--- config.mk ---
export PLATFORM = asap7
export DESIGN_NAME = counter
export DESIGN_NICKNAME = d
export VERILOG_FILES = /design/src/rtl/counter_pkg.sv /design/src/rtl/counter_bcd_to_7seg.sv /design/src/rtl/counter.sv
export SDC_FILE = /design/constraint.sdc
export NUM_CORES = 1
export LEC_CHECK = 0
export ABC_AREA = 1
export ABC_CLOCK_PERIOD_IN_PS = 490
export BUFFER_PORTS_ARGS = -buffer_cell BUFx2_ASAP7_75t_R
export CORE_MARGIN = 1.5
export CORE_UTILIZATION = 45
export CORNER = TC
export DETAILED_ROUTE_END_ITERATION = 8
export PLACE_DENSITY_LB_ADDON = 0.05
export SETUP_SLACK_MARGIN = 15.0
export SYNTH_ARGS = -nofsm -noshare
export SYNTH_HDL_FRONTEND = slang
export SYNTH_HIERARCHICAL = 1
export SYNTH_MINIMUM_KEEP_SIZE = 0
export SYNTH_SLANG_ARGS = --single-unit
--- constraint.sdc ---
# times in ps, capacitances in fF
create_clock -name clk -period 490 [get_ports clk]
set_input_delay 24.5 -clock clk [delete_from_list [all_inputs] [get_ports clk]]
set_output_delay 24.5 -clock clk [all_outputs]
set_load 2 [all_outputs]
--- src/rtl/counter_pkg.sv ---
// Shared types and constants for the four-digit BCD counter with a multiplexed 7-segment display.
package counter_pkg;

  typedef logic [3:0] bcd_t;

  // Active-low segment codes {dp,g,f,e,d,c,b,a}; dp is always off.
  localparam logic [7:0] SEG_0 = 8'hC0;
  localparam logic [7:0] SEG_1 = 8'hF9;
  localparam logic [7:0] SEG_2 = 8'hA4;
  localparam logic [7:0] SEG_3 = 8'hB0;
  localparam logic [7:0] SEG_4 = 8'h99;
  localparam logic [7:0] SEG_5 = 8'h92;
  localparam logic [7:0] SEG_6 = 8'h82;
  localparam logic [7:0] SEG_7 = 8'hF8;
  localparam logic [7:0] SEG_8 = 8'h80;
  localparam logic [7:0] SEG_9 = 8'h90;
  localparam logic [7:0] SEG_BLANK = 8'hFF;

  localparam logic [3:0] CTRL_OFF = 4'b1111;

  localparam bcd_t BCD_MAX   = 4'd9;
  localparam bcd_t BCD_BLANK = 4'hF;

endpackage

--- src/rtl/counter_bcd_to_7seg.sv ---
// Combinational BCD to active-low 7-segment decoder; any non-BCD code shows a blank digit.
module bcd_to_7seg
  import counter_pkg::*;
(
  input  bcd_t       digit,
  output logic [7:0] segment
);

  always_comb begin
    segment = SEG_BLANK;
    case (digit)
      4'd0: segment = SEG_0;
      4'd1: segment = SEG_1;
      4'd2: segment = SEG_2;
      4'd3: segment = SEG_3;
      4'd4: segment = SEG_4;
      4'd5: segment = SEG_5;
      4'd6: segment = SEG_6;
      4'd7: segment = SEG_7;
      4'd8: segment = SEG_8;
      4'd9: segment = SEG_9;
      default: segment = SEG_BLANK;
    endcase
  end

endmodule

--- src/rtl/counter.sv ---
// Four-digit BCD counter driving a scanned 7-segment display with registered outputs.
// Optional leading-zero blanking is enabled by defining COUNTER_LEADING_ZERO_BLANK_EN.
module counter
  import counter_pkg::*;
#(
  parameter int TICK_DIV = 1000,
  parameter int SCAN_DIV = 16
) (
  input  logic       clk,
  input  logic       rst,
  output logic [3:0] ctrl,
  output logic [7:0] segment
);

  localparam int TW = (TICK_DIV > 1) ? $clog2(TICK_DIV) : 1;
  localparam int SW = (SCAN_DIV > 1) ? $clog2(SCAN_DIV) : 1;
  localparam logic [TW-1:0] TICK_LAST = TW'(TICK_DIV - 1);
  localparam logic [SW-1:0] SCAN_LAST = SW'(SCAN_DIV - 1);

  logic [TW-1:0] pre;
  logic [SW-1:0] scan;
  logic [1:0]    idx;
  bcd_t [3:0]    count;
  bcd_t [3:0]    count_next;
  logic          tick;
  logic          scan_end;
  logic          blank;
  bcd_t          shown;
  logic [7:0]    seg_code;

  assign tick     = (pre == TICK_LAST);
  assign scan_end = (scan == SCAN_LAST);

  // Decimal ripple increment: the carry stops at the first digit below 9.
  always_comb begin
    logic carry;
    carry      = tick;
    count_next = count;
    for (int i = 0; i < 4; i++) begin
      if (carry) begin
        if (count[i] >= BCD_MAX) begin
          count_next[i] = '0;
        end else begin
          count_next[i] = count[i] + 4'd1;
          carry         = 1'b0;
        end
      end
    end
  end

`ifdef COUNTER_LEADING_ZERO_BLANK_EN
  logic lead;

  // A digit is blank only if it and every digit above it are zero; d0 always shows.
  always_comb begin
    lead  = 1'b1;
    blank = 1'b0;
    for (int i = 3; i >= 1; i--) begin
      lead = lead && (count[i] == 4'd0);
      if (idx == 2'(i)) blank = lead;
    end
  end
`else
  assign blank = 1'b0;
`endif

  assign shown = blank ? BCD_BLANK : count[idx];

  bcd_to_7seg u_dec (
    .digit   (shown),
    .segment (seg_code)
  );

  // Outputs sample the pre-update count and index, so the display lags state by one cycle.
  always_ff @(posedge clk or posedge rst) begin
    if (rst) begin
      pre     <= '0;
      scan    <= '0;
      idx     <= '0;
      count   <= '0;
      ctrl    <= CTRL_OFF;
      segment <= SEG_BLANK;
    end else begin
      pre     <= tick ? '0 : pre + 1'b1;
      scan    <= scan_end ? '0 : scan + 1'b1;
      count   <= count_next;
      if (scan_end) idx <= idx + 2'd1;
      ctrl    <= ~(4'b0001 << idx);
      segment <= seg_code;
    end
  end

endmodule

==> results.py, run 1 <==
metrics = {
    "logic_synthesis": {
        "ys_async_sr_fraction_pct": 100,
        "ys_seq_area_share_pct": 46.0,
        "yosys-top-cells-count": "INVx1 (51), DFFASRHQNx1 (44), NOR2x1 (26), NAND2x1 (20), OAI21x1 (12)",
        "synth.avg_cell_area_sq_um": 0.146,
        "synth.distinct_cells": 30,
        "ys.flop_type": "DFFASRHQNx1",
        "yosysWarnings": 33,
        "synth_seq_cells": 44,
        "syn_area_sq_um": 36.3,
        "netlist.area_leader.share_pct": 46.0,
        "syn_inst": 249,
        "synth_area_leaders": "DFFASRHQNx1 (46%), NOR2x1 (6.3%), INVx1 (6.1%)",
        "yosys.area.top_type": "DFFASRHQNx1",
        "synth.most_common_cell": "INVx1",
    },
    "critical_path": {
        "r2r-start": "idx[0]$_DFFE_PP0P_",
        "crit_end": "segment[5]$_DFF_PP1_",
        "crit_path_end_kind": "flop",
        "r2r-end": "segment[5]$_DFF_PP1_",
        "critPathKind": "flop to flop",
        "rrSetupSlack_ps": 167,
        "critPathArrivalTime_ps": 370,
        "startpoint": "idx[0]$_DFFE_PP0P_",
        "r2r_cells": 7,
        "critPathMaxFanout": 6,
        "start_kind": "flop",
        "critPathRequiredTime_ps": 538,
    },
    "floorplanning": {
        "coreArea_sq_um": 77.4,
        "die_w_um": 12.0,
        "die_h_um": 12.0,
        "rows": 32,
        "io_pins": 14,
        "die-area_sq_um": 144,
        "initial_utilization_pct": 46.9,
    },
    "route": {
        "routed_wl_um": 497,
        "drc": 0,
        "vias": 2080,
        "drt-initial-drc-count": 52,
        "wl_per_cell_um": 1.34,
        "via_per_inst": 5.59,
        "antenna_left": 0,
        "drt_pass1_iterations": 3,
    },
    "clock_tree": {
        "path_clk_slew_ps": 40,
        "cts_resized": 0,
        "cts_max_level": 2,
        "hold_buffers": 0,
        "clk_latency_ps": 55,
        "cts.sinks": 44,
        "clock_path_buffers": 2,
        "cts_setup_buffers": 0,
        "cts_buffers": 5,
        "root_buffer": "BUFx2",
        "cts_tree": "built",
    },
    "min_path": {
        "hp-class": "input port to async pin",
    },
    "timing": {
        "hold_violations": 0,
        "timing.final.crit_share_pct": 65.9,
        "slew_violations": 0,
        "tns_ps": 0,
        "finalClockSkew_ps": 6.49,
        "worst_pin_slew_ps": 212,
        "fmax_mhz": 3100,
        "layout_min_cycle_time_ps": 323,
        "rsz0062_at_grt": "false",
        "layout_setup_ws_ps": 167,
        "maxSlewHeadroom_pct": 33.8,
        "setup_viol": 0,
    },
    "place": {
        "place_congestion": 0.511,
        "numPortBuffers": 13,
        "place_hpwl_um": 384,
        "pre_cts_ws_ps": 178,
    },
    "final_layout": {
        "utilization_pct": 52.9,
        "fin_nets": 309,
        "area_growth_syn_to_layout_pct": 12.9,
        "drive_gt1_share_pct": 21.4,
        "fill_cells": 432,
        "diodes": 0,
    },
    "pwr": {
        "ir_worst_vdd_v": 0.00113,
        "powerDensity_nw_per_um2": 3020,
        "power.leakage_nw": 30.2,
    },
    "global_route": {
        "grt_max_degree": 45,
        "grt_use_total_pct": 4.59,
        "grt_pass1_wl_um": 899,
        "grt_pass1_vias": 2030,
        "overflow": 0,
    },
    "job": {
        "cap_violations": 0,
    },
    "run_status": {
        "status": "finished, final reports clean",
    },
}
how the worst min path moves through the flow:
stage	startpoint	to	slack [ps]
final	rst	count[15]$_DFFE_PP0P_	13
after global routing	rst	count[15]$_DFFE_PP0P_	17
after CTS	rst	count[15]$_DFFE_PP0P_	15
after detailed placement	scan[0]$_DFF_PP0_	scan[0]$_DFF_PP0_	53
after global placement	scan[0]$_DFF_PP0_	scan[0]$_DFF_PP0_	53
after floorplan	scan[0]$_DFF_PP0_	scan[0]$_DFF_PP0_	51
cell families after synthesis:
kind of cell,count (synthesis),share of synthesized area [%]
buf+inv,60,8.92
simple gates,85,25.8
other cells,2,0.241
compound gates,49,15.1
xor+xnor,9,3.98
flops,44,46.0
critical path, stage by stage, from the launching register on:
cell and delay, ps:
DFFASRHQNx1 80, INVx1 25, NOR2x1 23, AO22x1 33, AO221x1 54, INVx4 18, AO21x1 59, OAI21x1 22
registers in the layout, indices dropped and copies added, names as in the netlist:
name,flops
idx,2
count,16
scan,4
pre,10
ctrl,4
segment,8
stage by stage:
stage	instance area, sq um	cells	power [mW]	hold WS [ps]
finish	41.0	372	0.124	13.4
global route	41.0	372	0.129	16.5
CTS	41.0	372	0.125	15.5
global placement	40.3	364	0.0727	53.0
floorplan	38.2	292	0.0721	50.9
detailed placement	40.3	364	0.0727	53.1
layout by cell type (no fill, tap or decap), types with 7 or more instances in the layout:
master / count
OAI21x1: 12
AOI21x1: 8
AND3x1: 8
NAND2x1: 20
NOR2x1: 26
TIEHIx1: 45
OA21x2: 7
BUFx2: 20
AO21x1: 11
DFFASRHQNx1: 44
XOR2x2: 9
INVx1: 50
final cells by class:
cell class / count / area, sq um / share of cell area, %
timing repair buffer: 13 / 0.948 / 2.31
tie: 45 / 1.97 / 4.80
inverter: 55 / 2.54 / 6.19
tap: 64 / 1.87 / 4.56
multi-input combinational: 143 / 16.3 / 39.8
sequential: 44 / 16.7 / 40.7
clock buffer: 8 / 0.685 / 1.67
per-layer routing:
layer,GRT usage [%],wire [um]
M6,0,0
M5,1.39,12
M2,10.2,211
M3,9.36,246
M4,1.41,27
M7,0,0
report_power, final:
group          switching, mW  internal, mW  total, mW
sequential         0.0000326        0.0652     0.0653
clock                 0.0322        0.0212     0.0534
combinational        0.00468      0.000258    0.00497
Note: power is estimated with default switching activity, not from simulation.
==> run 2, diff against run 1 <==
--- a/config.mk
+++ b/config.mk
@@ -5,8 +5,8 @@
 export SDC_FILE = /design/constraint.sdc
 export NUM_CORES = 1
 export LEC_CHECK = 0
-export ABC_AREA = 1
-export ABC_CLOCK_PERIOD_IN_PS = 490
+export ABC_AREA = 0
+export ABC_CLOCK_PERIOD_IN_PS = 280
 export BUFFER_PORTS_ARGS = -buffer_cell BUFx2_ASAP7_75t_R
 export CORE_MARGIN = 1.5
 export CORE_UTILIZATION = 45
==> constraint.sdc (replaced) <==
# times in ps, capacitances in fF
create_clock -name clk -period 280 [get_ports clk]
set_input_delay 14 -clock clk [delete_from_list [all_inputs] [get_ports clk]]
set_output_delay 14 -clock clk [all_outputs]
set_load 2 [all_outputs]
==> run 2 against run 1 <==
Synthesized cell count is 0.80% lower. Register-to-register slack worse by 150 ps. Design area up 9.3%. Non-clock buffer count is 38 higher. Clock-buffer cell count shrank 1. Largest cell class is now multi-input gates. Routed wire length increased by 23%. Power rose by 75%. Flip-flop and latch count stayed put.
==> results.py, run 2 <==
metrics = {
    "run_status": {
        "status": "finished, final reports clean",
    },
    "route": {
        "antenna_left": 0,
        "wl_m2_um": 251,
        "m3_length_um": 322,
        "wl_m4_um": 27,
        "drt_pass1_iterations": 4,
        "wl_per_cell_um": 1.52,
        "vias": 2481,
        "drt-initial-drc-count": 78,
        "drc": 0,
        "via_per_inst": 6.17,
        "routed_wl_um": 610,
    },
    "critical_path": {
        "crit_path_end_kind": "flop",
        "critPathKind": "flop to flop",
        "critPathMaxFanout": 6,
        "start_kind": "flop",
        "r2r-end": "segment[0]$_DFF_PP1_",
        "path_depth": 7,
        "slowest_stage": "DFFASRHQNx1",
        "path_cells": "BUFx6f, NAND2x1, OA211x2, AO21x2, OR2x6, AO21x1, AO32x1",
        "critPathArrivalTime_ps": 318,
        "critPathRequiredTime_ps": 331,
        "crit_buf_inv": 1,
        "cp_top_family": "compound AO/OA/AOI/OAI gates",
        "rrSetupSlack_ps": 13,
        "r2r_cells": 7,
        "r2r-start": "idx[0]$_DFFE_PP0P_",
        "slowest_delay_ps": 77,
    },
    "logic_synthesis": {
        "synth_seq_cells": 44,
        "ys.flop_type": "DFFASRHQNx1",
        "synth.most_common_cell": "DFFASRHQNx1",
        "yosys-top-cells-count": "DFFASRHQNx1 (44), INVx1 (37), AO21x1 (18), AND3x1 (13)",
        "yosys.area_share.simple_pct": 24.5,
        "synth.distinct_cells": 32,
        "ys_seq_area_share_pct": 45.9,
        "synth_comb_area_leader": "simple AND/OR/NAND/NOR gates",
        "yosys.area.top_type": "DFFASRHQNx1",
        "yosysWarnings": 33,
        "syn_inst": 247,
        "synth_adder_area_share_pct": 0,
        "syn_area_sq_um": 36.3,
        "synth.avg_cell_area_sq_um": 0.147,
        "ys_async_sr_fraction_pct": 100,
        "netlist.area_leader.share_pct": 45.9,
        "synth_xor_xnor_area_share_pct": 3.97,
        "synth_area_leaders": "DFFASRHQNx1 (46%), INVx1 (4.5%), AO21x1 (4.3%)",
        "synth_compound_area_share_pct": 18.7,
    },
    "timing": {
        "timing.final.crit_share_pct": 95.4,
        "finalClockSkew_ps": 5.72,
        "maxSlewHeadroom_pct": 53.0,
        "fmax_mhz": 3750,
        "hold_violations": 0,
        "setup_viol": 0,
        "slew_violations": 0,
        "worst_pin_slew_ps": 150,
        "tns_ps": 0,
        "rsz0062_at_grt": "true",
        "layout_min_cycle_time_ps": 267,
    },
    "final_layout": {
        "largest-register": "count",
        "fin_nets": 340,
        "final_cell_mix": "TIEHIx1 (45), DFFASRHQNx1 (44), BUFx3 (34)",
        "drive_gt1_share_pct": 33.7,
        "diodes": 0,
        "reg_top3": "count x16, pre x10, segment x8",
        "stdcell_area_sq_um": 44.8,
        "area_growth_syn_to_layout_pct": 23.2,
        "largest_register_ffs": 16,
        "final_cell_count_no_fill": 402,
        "final_common_cell": "TIEHIx1",
    },
    "place": {
        "numPortBuffers": 13,
        "place_congestion": 0.530,
        "placed_cells": 386,
        "place_hpwl_um": 459,
        "placed_area_sq_um": 42.9,
    },
    "pwr": {
        "powerDensity_nw_per_um2": 4840,
        "power.leakage_nw": 39.7,
        "ir_worst_vdd_v": 0.00199,
        "fin_total_pwr_mw": 0.216,
    },
    "global_route": {
        "overflow": 0,
        "grt_max_degree": 32,
        "grt_use_total_pct": 5.22,
        "grt_pass1_vias": 2231,
        "grt_pass1_wl_um": 1020,
    },
    "clock_tree": {
        "cts_tree": "built",
        "clock_path_buffers": 2,
        "root_buffer": "BUFx2",
        "clk_latency_ps": 54,
        "cts_max_level": 2,
        "cts.sinks": 44,
        "path_clk_slew_ps": 39,
        "cts_buffers": 5,
    },
    "min_path": {
        "hp-class": "input port to async pin",
    },
    "floorplanning": {
        "die_h_um": 12.0,
        "io_pins": 14,
        "initial_utilization_pct": 46.9,
        "rows": 32,
        "coreArea_sq_um": 77.4,
        "die-area_sq_um": 144,
        "die_w_um": 12.0,
    },
    "job": {
        "cap_violations": 0,
    },
}
## run 2: cell count changes after synthesis, sizes merged, moves of 8 or more
cell / previous run / this run
OAI21: 12 / 4
NOR2: 31 / 12
NAND2: 26 / 12
INV: 55 / 37
OR3: 3 / 11
OR2: 0 / 8
OR4: 0 / 8
AND4: 0 / 10
## run 2: metrics by stage
step | setup WS [ps] | utilization [%] | hold WS, ps
floorplan | -3.18 | - | 53.4
CTS | 12.8 | 57.2 | 5.37
finish | 13.0 | 57.8 | 5.63
global placement | 11.9 | 55.4 | 52.0
detailed placement | 12.0 | 55.4 | 52.9
global route | 6.50 | 57.8 | 7.74
## run 2: repair_timing
item | 4_1_cts | 5_1_grt
endpoints found under the setup margin | 14 | 18
pin swaps | 3 | 6
setup buffers | 3 | 3
gates cloned | 2 | 0
endpoints found under the hold margin | 18 | 0
resized for setup | 6 | 7
hold buffers | 1 | 0
## run 2: worst max path at each step
stage | startpoint | to | slack [ps]
2_1_floorplan | pre[0]$_DFF_PP0_ | count[11]$_DFFE_PP0P_ | -3
5_1_grt | idx[0]$_DFFE_PP0P_ | segment[0]$_DFF_PP1_ | 7
3_3_place_gp | pre[5]$_DFF_PP0_ | count[10]$_DFFE_PP0P_ | 12
6_report | idx[0]$_DFFE_PP0P_ | segment[0]$_DFF_PP1_ | 13
4_1_cts | idx[0]$_DFFE_PP0P_ | segment[0]$_DFF_PP1_ | 13
3_5_place_dp | pre[5]$_DFF_PP0_ | count[10]$_DFFE_PP0P_ | 12
## run 2: tightest hold or removal path: stages
cell and delay (ps):
BUFx2 15, BUFx2 18, INVx2 55
## run 2: cell families after synthesis
| kind of cell | count (synthesis) |
|---|---|
| other cells | 2 |
| compound gates | 53 |
| buf+inv | 47 |
| simple gates | 92 |
| xor+xnor | 9 |
| flops | 44 |
## run 2: final cells by class
cell class / count / area, sq um
fillers: 437 / 32.7
multi-input cells: 154 / 17.5
flip-flops and latches: 44 / 16.7
repair buffers: 51 / 4.40
tie cells: 45 / 1.97
well taps: 64 / 1.87
inverters: 37 / 1.69
clock buffers: 7 / 0.642
## run 2: routing by layer
metal	up-vias	track usage (%)	part of all wire, %
M1	988	-	-
M2	1416	12.0	41
M3	66	10.9	53
M4	11	1.24	4.4
M5	0	1.11	1.5
M6	0	0	0
M7	-	0	0
## run 2: where the power goes
group | leakage, nW | switching [mW] | internal, mW
combinational | 32.1 | 0.00825 | 0.000906
clock | 0.716 | 0.0564 | 0.0367
sequential | 6.92 | 0.0000587 | 0.114
total | 39.7 | 0.0647 | 0.152
==> run 3, diff against run 2 <==
--- a/config.mk
+++ b/config.mk
@@ -8,8 +8,8 @@
 export ABC_AREA = 0
 export ABC_CLOCK_PERIOD_IN_PS = 280
 export BUFFER_PORTS_ARGS = -buffer_cell BUFx2_ASAP7_75t_R
-export CORE_MARGIN = 1.5
-export CORE_UTILIZATION = 45
+export CORE_MARGIN = 1
+export CORE_UTILIZATION = 55
 export CORNER = TC
 export DETAILED_ROUTE_END_ITERATION = 8
 export PLACE_DENSITY_LB_ADDON = 0.05
==> run 3 against run 2 <==
Combinational power grew 4.1%. Core utilization grew 13 points. Flip-flop and latch count is the same. Largest cell class unchanged.
==> results.py, run 3 (synthesized netlist as in run 2, its figures left out) <==
metrics = {
    "run_status": {
        "status": "finished, final reports clean",
    },
    "global_route": {
        "overflow": 0,
        "grt_max_degree": 29,
        "grt_pass1_wl_um": 990,
        "grt_use_total_pct": 7.57,
        "grt_pass1_vias": 2293,
    },
    "critical_path": {
        "crit_path_end_kind": "flop",
        "critPathKind": "flop to flop",
        "path_cells": "BUFx6f, NAND2x1, OA211x2, AO21x2, OR2x6, AO21x1, AO32x1",
        "slowest_stage": "DFFASRHQNx1",
        "start_kind": "flop",
        "critPathRequiredTime_ps": 332,
        "critPathArrivalTime_ps": 322,
        "critPathMaxFanout": 6,
        "slowest_delay_ps": 77,
    },
    "place": {
        "place_congestion": 0.559,
        "place_hpwl_um": 448,
        "numPortBuffers": 13,
        "placed_cells": 378,
    },
    "route": {
        "vias": 2526,
        "drt_pass1_iterations": 4,
        "via_per_inst": 6.35,
        "routed_wl_um": 605,
        "drt-initial-drc-count": 42,
        "antenna_left": 0,
        "drc": 0,
        "wl_per_cell_um": 1.52,
    },
    "clock_tree": {
        "cts.sinks": 44,
        "clock_path_buffers": 2,
        "cts_max_level": 2,
        "clk_latency_ps": 55,
        "cts_tree": "built",
        "cts_buffers": 5,
        "root_buffer": "BUFx2",
        "path_clk_slew_ps": 36,
    },
    "floorplanning": {
        "die_h_um": 10.1,
        "die_w_um": 10.1,
        "initial_utilization_pct": 57.3,
        "io_pins": 14,
        "rows": 29,
        "die-area_sq_um": 103,
        "coreArea_sq_um": 63.4,
    },
    "final_layout": {
        "reg_top3": "count x16, pre x10, segment x8",
        "final_common_cell": "TIEHIx1",
        "largest_register_ffs": 16,
        "final_cell_count_no_fill": 398,
        "drive_gt1_share_pct": 34.1,
        "fill_cells": 358,
        "final_cell_mix": "TIEHIx1 (45), DFFASRHQNx1 (44), INVx1 (33)",
        "fin_nets": 342,
        "diodes": 0,
        "largest-register": "count",
        "area_growth_syn_to_layout_pct": 23.7,
    },
    "pwr": {
        "powerDensity_nw_per_um2": 4800,
        "ir_worst_vdd_v": 0.00149,
        "power.leakage_nw": 40.7,
    },
    "timing": {
        "layout_min_cycle_time_ps": 271,
        "timing.final.crit_share_pct": 96.7,
        "worst_pin_slew_ps": 139,
        "slew_violations": 0,
        "whs_ps": 16.8,
        "finalClockSkew_ps": 5.39,
        "hold_violations": 0,
        "maxSlewHeadroom_pct": 56.4,
        "setup_viol": 0,
        "fmax_mhz": 3690,
        "rsz0062_at_grt": "true",
    },
    "job": {
        "cap_violations": 0,
    },
    "min_path": {
        "hp-class": "input port to async pin",
    },
}
[run 3: changes by cell type in the layout (fill, tap and decap cells not counted)]
| cell | before | now |
|---|---|---|
| BUFx4f | 1 | 0 |
| BUFx6f | 2 | 6 |
| NOR2x1 | 12 | 11 |
| BUFx2 | 20 | 21 |
| NAND2x2 | 2 | 1 |
| NAND2x1 | 10 | 11 |
| NOR2x2 | 0 | 1 |
| BUFx3 | 34 | 32 |
| INVx2 | 3 | 4 |
| INVx3 | 1 | 0 |
[run 3: final cells by class]
cell class	instances	area (sq um)	share of cell area, %
inverters	37	1.68	3.73
well taps	58	1.69	3.76
multi-input cells	154	17.5	39.0
tie cells	45	1.97	4.38
flip-flops and latches	44	16.7	37.1
clock buffers	7	0.642	1.43
repair buffers	53	4.77	10.6
[run 3: path summary, 6_finish.rpt]
check	slack, ps	startpoint	depth (start not counted)	endpoint
setup / recovery	9	idx[0]$_DFFE_PP0P_	7	segment[0]$_DFF_PP1_
hold / removal	17	rst	4	scan[2]$_DFF_PP0_
setup reg to reg	9	idx[0]$_DFFE_PP0P_	7	segment[0]$_DFF_PP1_
hold reg to reg	56	scan[0]$_DFF_PP0_	0	scan[0]$_DFF_PP0_
max in group asynchronous	166	rst	5	pre[9]$_DFF_PP0_
min in group clk	56	scan[0]$_DFF_PP0_	0	scan[0]$_DFF_PP0_
[run 3: per-layer routing]
layer / vias to the layer above / routed length, um / global-route usage [%]
M1: 992 / - / -
M6: 0 / 0 / 0
M4: 11 / 51 / 2.15
M5: 0 / 8 / 1.78
M2: 1399 / 214 / 15.8
M3: 124 / 330 / 16.9
M7: - / 0 / 0
[run 3: per-stage QoR]
stage / setup TNS, ps / utilization [%] / area [sq um] / total power, mW / setup slack, ps
2_1_floorplan: -3.71 / - / 38.3 / 0.126 / -3.18
3_3_place_gp: 0 / 67.1 / 42.6 / 0.127 / 16.9
3_5_place_dp: 0 / 67.1 / 42.6 / 0.127 / 14.1
4_1_cts: 0 / 69.7 / 44.2 / 0.217 / 10.3
5_1_grt: 0 / 70.9 / 44.9 / 0.223 / 4.41
6_report: 0 / 70.9 / 44.9 / 0.216 / 9.14
[run 3: repair_timing]
action / in CTS / in global routing
setup buffers: 4 / 5
hold buffers: 1 / 1
gates resized for setup: 6 / 9
pin swaps: 2 / 3
hold endpoints to repair: 15 / 4
endpoints found under the setup margin: 5 / 8
cloned: 2 / 0
[run 3: critical path: cells and delay by family (launching register included)]
kind                   cells  cell delay, ps
AO/OA/AOI/OAI              4             121
flip-flops                 1              77
AND/OR/NAND/NOR            2              39
buffers and inverters      1              29
[run 3: where the power goes]
group / internal [mW] / total [mW] / switching, mW
clock network: 0.0366 / 0.0920 / 0.0554
registers: 0.114 / 0.114 / 0.0000617
logic: 0.00108 / 0.00957 / 0.00845
